`config.mk`:
```
export PLATFORM = ihp-sg13g2
export DESIGN_NAME = memo_rom_flat
export DESIGN_NICKNAME = d
export VERILOG_FILES = /design/src/rtl/memo_rom_if.sv /design/src/rtl/memo_rom.sv /design/src/flat_wrapper.sv
export SDC_FILE = /design/constraint.sdc
export NUM_CORES = 1
export LEC_CHECK = 0
export BUFFER_PORTS_ARGS = -buffer_cell sg13g2_buf_2
export CAP_MARGIN = 20
export CORE_AREA = 20 20 83 86
export DETAILED_ROUTE_END_ITERATION = 7
export DIE_AREA = 0 0 103 106
export SLEW_MARGIN = 10
export SYNTH_ARGS = -nofsm -noshare
export SYNTH_HDL_FRONTEND = slang
export SYNTH_SLANG_ARGS = --single-unit
export TNS_END_PERCENT = 100
```
`constraint.sdc`:
```
create_clock -name clka -period 1.4 [get_ports clka]
set_clock_uncertainty 0.15 [all_clocks]
set_input_delay 0.14 -clock clka [delete_from_list [all_inputs] [get_ports clka]]
set_output_delay 0.14 -clock clka [all_outputs]
set_load 0.005 [all_outputs]
```
`src/rtl/memo_rom_if.sv`:
```
// memo_rom_if: read bus between the program counter (master) and the instruction ROM (slave).
interface memo_rom_if #(
  parameter int ADDR_W = 5,
  parameter int DATA_W = 8
);
  logic [ADDR_W-1:0] addra;
  logic [DATA_W-1:0] douta;
  modport master (output addra, input douta);
  modport slave  (input addra, output douta);
endinterface

```
`src/rtl/memo_rom.sv`:
```
// memo_rom: 32x8 instruction ROM with registered output for the 4-bit accumulator processor.
// Define DOUT_REG_EN to add a second output register (read latency 2).
module memo_rom #(
  parameter int ADDR_W = 5,
  parameter int DATA_W = 8
) (
  input  logic        clka,
  input  logic        rsta_n,
  memo_rom_if.slave   bus
);
  logic [DATA_W-1:0] w_rom;
  logic [DATA_W-1:0] r_dout;
  // Words above 14 stay NOP so a runaway fetch is harmless.
  always_comb begin
    w_rom = '0;
    case (bus.addra)
      5'd0:    w_rom = 8'h13;
      5'd1:    w_rom = 8'h22;
      5'd2:    w_rom = 8'h21;
      5'd3:    w_rom = 8'h41;
      5'd4:    w_rom = 8'h80;
      5'd5:    w_rom = 8'h15;
      5'd6:    w_rom = 8'h46;
      5'd7:    w_rom = 8'h80;
      5'd8:    w_rom = 8'h17;
      5'd9:    w_rom = 8'h27;
      5'd10:   w_rom = 8'h23;
      5'd11:   w_rom = 8'h43;
      5'd12:   w_rom = 8'h12;
      default: w_rom = 8'h00;
    endcase
  end
`ifdef DOUT_REG_EN
  logic [DATA_W-1:0] r_stage1;
  always_ff @(posedge clka or negedge rsta_n) begin
    if (!rsta_n) begin
      r_stage1 <= '0;
      r_dout   <= '0;
    end else begin
      r_stage1 <= w_rom;
      r_dout   <= r_stage1;
    end
  end
`else
  always_ff @(posedge clka or negedge rsta_n) begin
    if (!rsta_n) r_dout <= '0;
    else         r_dout <= w_rom;
  end
`endif
  assign bus.douta = r_dout;
endmodule

```
`src/flat_wrapper.sv`:
```
// flat-port wrapper written by rule: the top's interface ports become plain ports
module memo_rom_flat 
#(
  parameter int ADDR_W = 5,
  parameter int DATA_W = 8
)
  (clka, rsta_n, bus_addra, bus_douta);
  memo_rom_if #(.ADDR_W(ADDR_W), .DATA_W(DATA_W)) bus_i ();
  input  logic clka;
  input  logic rsta_n;
  input wire logic [$bits(bus_i.addra)-1:0] bus_addra;
  output wire logic [$bits(bus_i.douta)-1:0] bus_douta;
  assign bus_i.addra = bus_addra;
  assign bus_douta = bus_i.douta;
  memo_rom #(.ADDR_W(ADDR_W), .DATA_W(DATA_W)) u_core (.clka(clka), .rsta_n(rsta_n), .bus(bus_i));
endmodule
```
==> results.md, run 1 <==
| Item | Value |
|:---|:---|
| Residual DRC | 0 |
| Gates resized, CTS repair | 0 |
| Max Cap Viol | 0 |
| Flip-flop count of the largest register, all copies and words added | 7 |
| Kind of end point of the critical path | register |
| Total negative slack for setup checks | 0 ns |
| WL final | 1240 um |
| Effective utilization at floorplan | 16.7% |
| Simple logic cell fraction of the synthesized area | 20.7% |
| Class of the tightest hold or removal check | input pin to register |
| Vias after detailed routing | 285 |
| FF+latch area | 343 um2 |
| Netlist area before placement | 630 um2 |
| Std-Cell Rows | 16 |
| Sink Count | 7 |
| # setup viols final | 0 |
| CTS tree | done |
| Fin crit period | 1.11 ns |
| Post-synthesis net count | 42 |
| Crit path required time | 1.26 ns |
| Number of warnings issued by yosys | 1 |
| RSZ-0062 raised after global routing | no |
| Number of primary I/O pins | 15 |
| Height of the chip | 106 um |
| Seq cells post-synth | 7 |
| Gpl congestion | 0.523 |
| Post-CTS setup buffers | 0 |
| Final hold viol count | 0 |
| Antenna cells | 0 |
| Share of post-route cells with drive strength above 1 | 37.3% |
| Pins over their fanout limit | 0 |
| Hold worst-path end | u_core.bus.douta[0] |
| Post-DR wirelength/cell | 24.4 um |
| Register area share after synthesis | 54.5% |
| Worst supply voltage drop on vdd | 2010 uV |
| Total leakage power | 0.191 uW |
| Clock slew at the register clock pins of the worst setup and hold paths | 0.04 ns |
| Metal3 GRT Util | 3.95% |
| Number of distinct library cell variants in the gate-level netlist after synthesis | 21 |
| Final std cells w/o fill | 51 |
| CTS Buffer Depth | 2 |
| Count of inserted tapcells | 0 |
| Metal2 Track Usage GR | 3.13% |
| Arrival time of data at the critical path endpoint | 0.97 ns |
| FILL cells | 268 |
| Final cell utilization of the core | 20.5% |
| Fraction of the mapped netlist area in compound gates | 10.1% |
| GRT Resource Usage Total | 1.81% |
| Final period utilization | 79.5% |
| Die W | 103 um |
| Area occupied by multi-input gates | 243 um2 |
| PortBufs | 13 |
| Run status | finished clean |
| Cell Area, Placed | 724 um2 |
| Share of cell area taken by muxes after synthesis | 3.17% |
| Core ar. | 3770 um2 |
| Clock Root Buffer | sg13g2_buf_2 |
| Hold path start | bus_addra[4] |
| Number of cells in the design after placement | 46 |
| Vias per cell | 5.59 |
| WHS Path Cells | 2 |
| TritonCTS Buffers | 3 |
| Synthesized area per cell | 18.0 um2 |
| Initial drt markers | 26 |
| Synth-to-layout area growth | 22.8% |
| Dominant combinational cell family by area after synthesis | simple AND/OR/NAND/NOR gates |
| Most instantiated flip-flop cell in the synthesis netlist | sg13g2_dfrbpq_1 |
| CP Max Fanout | 6 |
| Maximum number of pins on one net before global-route repair | 9 |
| P per Cell Area | 541 nW/um2 |
| Number of nets in the layout | 59 |
| First-pass iteration count of the detailed router | 4 |
| Antenna violations before repair | 0 |
| Residual antenna-violating net count after detailed routing | 0 |
| H-tree depth | 1 |
| Worst relative slew slack | 94.2% |
| Cells after synthesis | 35 |
| Die area | 10900 um2 |
| Peak clock frequency supported by timing | 0.899 GHz |
| Classification of the worst setup path | input pin to register |
| XOR/XNOR share of the synthesized area | 4.61% |
| Layer with the highest usage after global routing | Metal3 |
| Final Slew Violations | 0 |
| Worst-Margin Slew | 0.146 ns |
| Via count of the first global-routing pass | 305 |
| Aggregate global routing overflow | 0 |
| First-pass GRT wire length | 1970 um |
| Routing usage on Metal4 | 0% |
| Area of all placed cells without fillers | 773 um2 |
| CP Launch Type | input pin |
| Worst Setup SP | bus_addra[2] |
[report_power, final]
group | total (uW) | switching [uW] | internal (uW)
combinational | 44.4 | 21.5 | 22.9
sequential | 283 | 1.74 | 281
clock | 90.4 | 45.8 | 44.4
total | 418 | 69.0 | 349
[how the worst max path moves through the flow]
stage	to	depth (start not counted)
detailed placement	u_core.bus.douta[1]	4
floorplan	u_core.bus.douta[1]	3
global route	u_core.bus.douta[2]	5
CTS	u_core.bus.douta[1]	5
global placement	u_core.bus.douta[1]	4
finish	u_core.bus.douta[2]	5
[stage by stage]
stage               worst slack [ns]  hold slack (ns)  power, uW
finish                         0.287           0.0114        418
global route                   0.257          0.00595        437
CTS                            0.295          0.00679        422
detailed placement             0.456            0.152        329
global placement               0.451            0.153        329
floorplan                      0.633           0.0427        310
[worst max-delay path, stage by stage]
cell and delay, ns:
sg13g2_dlygate4sd3_1 0.34, sg13g2_buf_2 0.09, sg13g2_nor2b_2 0.18, sg13g2_nand2b_2 0.08, sg13g2_a221oi_1 0.15
[logic make-up (layout without fill, tap and decap cells)]
group | count (synthesis) | count (layout)
muxes | 1 | 1
xor gates and xnor gates | 2 | 2
AOI/OAI and AO/OA | 6 | 6
DFF | 7 | 7
other | 1 | 1
and+or+nand+nor | 14 | 14
buffers and inverters | 4 | 20
[routing by layer]
metal   part of all wire [%]  routed length [um]  vias to the layer above
Metal1                     -                   -                      150
Metal2                    34                 422                      135
Metal3                    66                 821                        0
Metal4                     0                   0                        0
Metal5                     0                   0                        -
[layout by cell type, fill, tap and decap left out, drive strengths merged]
master,netlist,final
buf,3,17
dfrbpq,7,7
nand2,3,3
a21oi,3,3
nor3,3,3
nand2b,3,3
inv,1,2
nor2,2,2
nor2b,2,2
a221oi,1,1
mux2,1,1
a21o,1,1
nand3b,1,1
o21ai,1,1
xnor2,1,1
xor2,1,1
tielo,1,1
dlygate4sd3,0,1
[layout make-up]
class	count	share of cell area, %
clock buffers	3	3.52
clock inverters	1	0.704
inverters	1	0.704
multi-input cells	23	31.5
flip-flops and latches	7	44.4
tie cells	1	0.939
repair buffers	15	18.3
[synth_stat cells, drive strengths merged (2+ instances only)]
cell type / count / share of area, %
a21oi: 3 / 4.3
buf: 3 / 4.9
dfrbpq: 7 / 54
nand2: 3 / 3.5
nand2b: 3 / 5.2
nor2: 2 / 2.3
nor2b: 2 / 3.5
nor3: 3 / 4.3
[timing repair]
item	4_1_cts	5_1_grt
hold buffers	1	0
endpoints found under the hold margin	1	0
endpoints found under the setup margin	0	0
Note: power is estimated with default switching activity, not from simulation.
==> inputs of run 2 (changes only) <==
ABC_AREA = 1   (was unset)
clock period = 1 ns   (was 1.4 ns; I/O delays follow)
==> results.md, run 2 <==
| Item | Value |
|:---|:---|
| Crit path required time | 0.88 ns |
| Total leakage power | 0.188 uW |
| Most numerous cell types in the synthesized netlist | sg13g2_dfrbpq_1, sg13g2_nand2_1, sg13g2_nor2_1 |
| Cell Area, Placed | 724 um2 |
| First-pass iteration count of the detailed router | 2 |
| Most instantiated flip-flop cell in the synthesis netlist | sg13g2_dfrbpq_1 |
| Flip-flop count of the largest register, all copies and words added | 7 |
| First-pass GRT wire length | 1860 um |
| Simple logic cell fraction of the synthesized area | 27.2% |
| Register area share after synthesis | 55.9% |
| Post-synthesis net count | 47 |
| Clock Root Buffer | sg13g2_buf_2 |
| Final period utilization | 84.1% |
| Clock slew at the register clock pins of the worst setup and hold paths | 0.04 ns |
| Synthesized area per cell | 15.3 um2 |
| Std-Cell Rows | 16 |
| CP Max Fanout | 6 |
| Arrival time of data at the critical path endpoint | 0.72 ns |
| Kind of end point of the critical path | register |
| GRT Resource Usage Total | 1.73% |
| PortBufs | 13 |
| Classification of the worst setup path | input pin to register |
| FILL cells | 283 |
| Share of post-route cells with drive strength above 1 | 33.3% |
| Netlist area before placement | 613 um2 |
| Fin crit period | 0.841 ns |
| Antenna cells | 0 |
| Dominant combinational cell family by area after synthesis | simple AND/OR/NAND/NOR gates |
| Residual DRC | 0 |
| # setup viols final | 0 |
| CP Launch Type | input pin |
| Number of cells in the design after placement | 52 |
| Number of distinct library cell variants in the gate-level netlist after synthesis | 15 |
| TritonCTS Buffers | 3 |
| Most used cells in the layout excluding fill and tap cells | sg13g2_buf_2, sg13g2_dfrbpq_1, sg13g2_nand2_1, sg13g2_nor2_1, sg13g2_inv_1 |
| Final Slew Violations | 0 |
| Height of the chip | 106 um |
| Peak clock frequency supported by timing | 1.19 GHz |
| Aggregate global routing overflow | 0 |
| Initial drt markers | 22 |
| Maximum number of pins on one net before global-route repair | 8 |
| Residual antenna-violating net count after detailed routing | 0 |
| PnR Total Power | 573 uW |
| Leading cell types by total area after synthesis | sg13g2_dfrbpq_1, sg13g2_nand2_1, sg13g2_nor2_1 |
| Run status | finished clean |
| CTS Buffer Depth | 2 |
| Core ar. | 3770 um2 |
| Vias after detailed routing | 273 |
| Sink Count | 7 |
| Share of cell area taken by muxes after synthesis | 0% |
| CTS tree | done |
| Seq cells post-synth | 7 |
| Post-DR wirelength/cell | 19.6 um |
| Cell type with the highest aggregate area in the netlist | sg13g2_dfrbpq_1 |
| Gpl congestion | 0.511 |
| Die area | 10900 um2 |
| Synth-to-layout area growth | 26.0% |
| Count of inserted tapcells | 0 |
| Max Cap Viol | 0 |
| Fraction of the mapped netlist area in compound gates | 5.92% |
| XOR/XNOR share of the synthesized area | 2.37% |
| Area of all placed cells without fillers | 773 um2 |
| Most frequent cell after synthesis | sg13g2_dfrbpq_1 |
| Portion of synthesized cell area occupied by the leading cell type | 55.9% |
| Number of nets in the layout | 65 |
| Commonest non-fill, non-tap cell in the layout | sg13g2_buf_2 |
| Worst relative slew slack | 95.5% |
| RSZ-0062 raised after global routing | no |
| P per Cell Area | 741 nW/um2 |
| Total negative slack for setup checks | 0 ns |
| Die W | 103 um |
| Area occupied by multi-input gates | 218 um2 |
| WL final | 1120 um |
| H-tree depth | 1 |
| FF+latch area | 343 um2 |
| Cells after synthesis | 40 |
| Worst-Margin Slew | 0.113 ns |
| Vias per cell | 4.79 |
| Final std cells w/o fill | 57 |
| Number of warnings issued by yosys | 1 |
| Pins over their fanout limit | 0 |
| Via count of the first global-routing pass | 320 |
| Final hold viol count | 0 |
| Effective utilization at floorplan | 16.2% |
| Worst supply voltage drop on vdd | 536 uV |
| Number of primary I/O pins | 15 |
| Class of the tightest hold or removal check | input pin to register |
| Antenna violations before repair | 0 |
-- run 2: changes by cell type after synthesis, sizes merged, moves of 2 or more --
cell    previous run  this run
nand2b             3         0
nor2               2         7
buf                3         1
inv                1         6
nand2              3         7
nor3               3         1
-- run 2: final timing paths --
| check | from | endpoint | cells after the start |
|---|---|---|---|
| max | bus_addra[4] | u_core.bus.douta[5] | 4 |
| min | bus_addra[3] | u_core.bus.douta[2] | 3 |
| max in group asynchronous | rsta_n | u_core.bus.douta[1] | 1 |
| min in group asynchronous | rsta_n | u_core.bus.douta[7] | 1 |
-- run 2: repair_timing --
| item | in CTS | in global routing |
|---|---|---|
| setup buffers | 0 | 0 |
| endpoints found under the hold margin | 5 | 0 |
| resized for setup | 0 | 0 |
| hold buffers | 1 | 0 |
-- run 2: cell type report --
class,instances,share of cell area (%)
Sequential cell,7,44.4
Clock inverter,1,0.704
Timing Repair Buffer,14,17.4
Multi-Input combinational cell,25,28.2
Clock buffer,3,3.52
Tie cell,1,0.939
Inverter,6,4.93
-- run 2: cells by family (layout without fill, tap and decap cells) --
kind of cell	count (synthesis)	count (layout)
AND/OR/NAND/NOR	20	20
buffers and inverters	7	24
AO/OA/AOI/OAI	4	4
flip-flops	7	7
XOR/XNOR	1	1
other	1	1
-- run 2: per-stage QoR --
stage | utilization, % | worst slack (ns) | hold WS [ns]
floorplan | - | 0.372 | 0.00272
global route | 20.5 | 0.136 | 0.0171
CTS | 20.5 | 0.155 | 0.00363
global placement | 19.2 | 0.233 | 0.107
detailed placement | 19.2 | 0.239 | 0.113
finish | 20.5 | 0.159 | 0.00203
-- run 2: critical path, stage by stage --
cell,delay [ns]
sg13g2_dlygate4sd3_1,0.36
sg13g2_buf_2,0.10
sg13g2_inv_1,0.05
sg13g2_and3_1,0.12
-- run 2: layer usage --
metal	track usage, %	routed length [um]
Metal2	3.22	380
Metal3	3.62	739
Metal4	0	0
Metal5	0	0
-- run 2: power by group --
part	switching, uW	total [uW]	internal, uW
Sequential	1.87	395	393
Clock	59.6	122	62.1
Combinational	29.5	55.6	26.0
Total	91.0	573	482
==> inputs of run 3 (changes only) <==
ABC_AREA = 0   (was 1)
clock period = 0.8 ns   (was 1 ns; I/O delays follow)
==> results.md, run 3 (synthesis gave the netlist of run 1 again) <==
| Item | Value |
|:---|:---|
| Run status | finished with violations |
| Violated checks | hold timing |
| Initial drt markers | 13 |
| CP top delay family | simple AND/OR/NAND/NOR gates |
| Area of all placed cells without fillers | 778 um2 |
| Worst relative slew slack | 94.6% |
| Residual antenna-violating net count after detailed routing | 0 |
| Count of inserted tapcells | 0 |
| GRT Resource Usage Total | 1.76% |
| Int Power | 610 uW |
| Aggregate global routing overflow | 0 |
| CTS Buffer Depth | 2 |
| Kind of end point of the critical path | register |
| Flip-flop count of the largest register, all copies and words added | 7 |
| Final Slew Violations | 0 |
| Arrival time of data at the critical path endpoint | 0.54 ns |
| Class of the tightest hold or removal check | input pin to register |
| # setup viols final | 0 |
| Clock share of power | 20.8% |
| Part of the total power dissipated in sequential elements | 68.5% |
| Post-CTS setup buffers | 0 |
| Synth-to-layout area growth | 23.6% |
| Final period utilization | 87.1% |
| Max Cap Viol | 0 |
| Vias per cell | 5.38 |
| PortBufs | 13 |
| RSZ-0062 raised after global routing | no |
| Std-Cell Rows | 16 |
| Core ar. | 3770 um2 |
| Peak clock frequency supported by timing | 1.43 GHz |
| CTS tree | done |
| Hold Worst Slack | -0.0424 ns |
| FF+latch area | 343 um2 |
| Effective utilization at floorplan | 16.7% |
| Most used cells in the layout excluding fill and tap cells | sg13g2_buf_2, sg13g2_dfrbpq_1, sg13g2_buf_1 |
| WL final | 1180 um |
| Crit path max-delay cell type | sg13g2_a221oi_1 |
| Hold path start | bus_addra[4] |
| Classification of the worst setup path | input pin to register |
| H-tree depth | 1 |
| First-pass iteration count of the detailed router | 3 |
| FILL cells | 266 |
| Via count of the first global-routing pass | 331 |
| Cell Area, Placed | 746 um2 |
| CP Max Fanout | 6 |
| Antenna cells | 0 |
| Antenna violations before repair | 0 |
| Post-detail-place hpwl | 976 um |
| Number of buffer and inverter instances along the worst setup path | 1 |
| Die W | 103 um |
| Gpl congestion | 0.523 |
| Maximum cell stage delay along the critical path | 0.17 ns |
| Fin crit period | 0.697 ns |
| Final hold viol count | 5 |
| Vias after detailed routing | 285 |
| Number of nets in the layout | 61 |
| Final cell utilization of the core | 20.6% |
| P per Cell Area | 929 nW/um2 |
| Sink Count | 7 |
| Switching part of the total | 15.7% |
| Crit path required time | 0.65 ns |
| TritonCTS Buffers | 3 |
| Commonest non-fill, non-tap cell in the layout | sg13g2_buf_2 |
| Cells along the critical path | buf_2 > nor2b_2 > nand2b_2 > a221oi_1 |
| Number of primary I/O pins | 15 |
| Residual DRC | 0 |
| Total leakage power | 0.191 uW |
| Worst-Margin Slew | 0.134 ns |
| Worst supply voltage drop on vdd | 4600 uV |
| First-pass GRT wire length | 1990 um |
| Clock slew at the register clock pins of the worst setup and hold paths | 0.04 ns |
| CP Launch Type | input pin |
| Area occupied by multi-input gates | 243 um2 |
| Worst Setup SP | bus_addra[2] |
| Net switching component of the power | 113 uW |
| Maximum number of pins on one net before global-route repair | 9 |
| Die area | 10900 um2 |
| Height of the chip | 106 um |
| Post-DR wirelength/cell | 22.2 um |
| Clock Root Buffer | sg13g2_buf_2 |
| Pins over their fanout limit | 0 |
| Proportion of power drawn by combinational gates | 10.8% |
| Gates resized, CTS repair | 0 |
| Share of post-route cells with drive strength above 1 | 35.8% |
-- run 3: cell types whose count changed in the layout (fill, tap and decap cells not counted), sizes merged, moves of 2 or more --
cell	previous run	this run
nand2	7	3
nor3	1	3
nor2	7	2
buf	16	20
nand2b	0	3
inv	7	2
-- run 3: power groups by stage --
stage          combinational [uW]  clock [uW]  sequential, uW
3_3_place_gp                 77.0           0             501
5_1_grt                      87.1         178             495
3_5_place_dp                 78.2           0             501
2_1_floorplan                39.9           0             502
6_report                     77.8         150             495
4_1_cts                      78.5         158             495
-- run 3: final timing paths --
| check | end | slack (ns) | cells past startpoint |
|---|---|---|---|
| setup / recovery | u_core.bus.douta[2] | 0.10 | 4 |
| hold / removal | u_core.bus.douta[7] | -0.04 | 2 |
| max in group asynchronous | u_core.bus.douta[6] | 0.46 | 1 |
| min in group asynchronous | u_core.bus.douta[0] | 0.02 | 1 |
-- run 3: routing by layer --
metal	routed length (um)	up-vias	track usage, %
Metal5	0	-	0
Metal2	366	129	2.71
Metal3	811	0	4.08
Metal1	-	156	-
Metal4	0	0	0
-- run 3: area by class of cell --
class	count	share of cell area (%)
Clock buffer	3	3.50
Clock inverter	1	0.699
Inverter	1	0.699
Multi-Input combinational cell	23	31.2
Sequential cell	7	44.1
Tie cell	1	0.932
Timing Repair Buffer	17	18.9
-- run 3: metrics by stage --
step | TNS, ns | hold WS (ns) | total power [uW] | instances | setup slack (ns)
floorplan | 0 | -0.0173 | 542 | 35 | 0.0930
global route | 0 | -0.0382 | 761 | 53 | 0.0302
detailed placement | -0.0549 | 0.105 | 579 | 49 | -0.0543
finish | 0 | -0.0424 | 723 | 53 | 0.103
global placement | -0.0279 | 0.111 | 578 | 49 | -0.0279
CTS | 0 | -0.0508 | 731 | 53 | 0.102
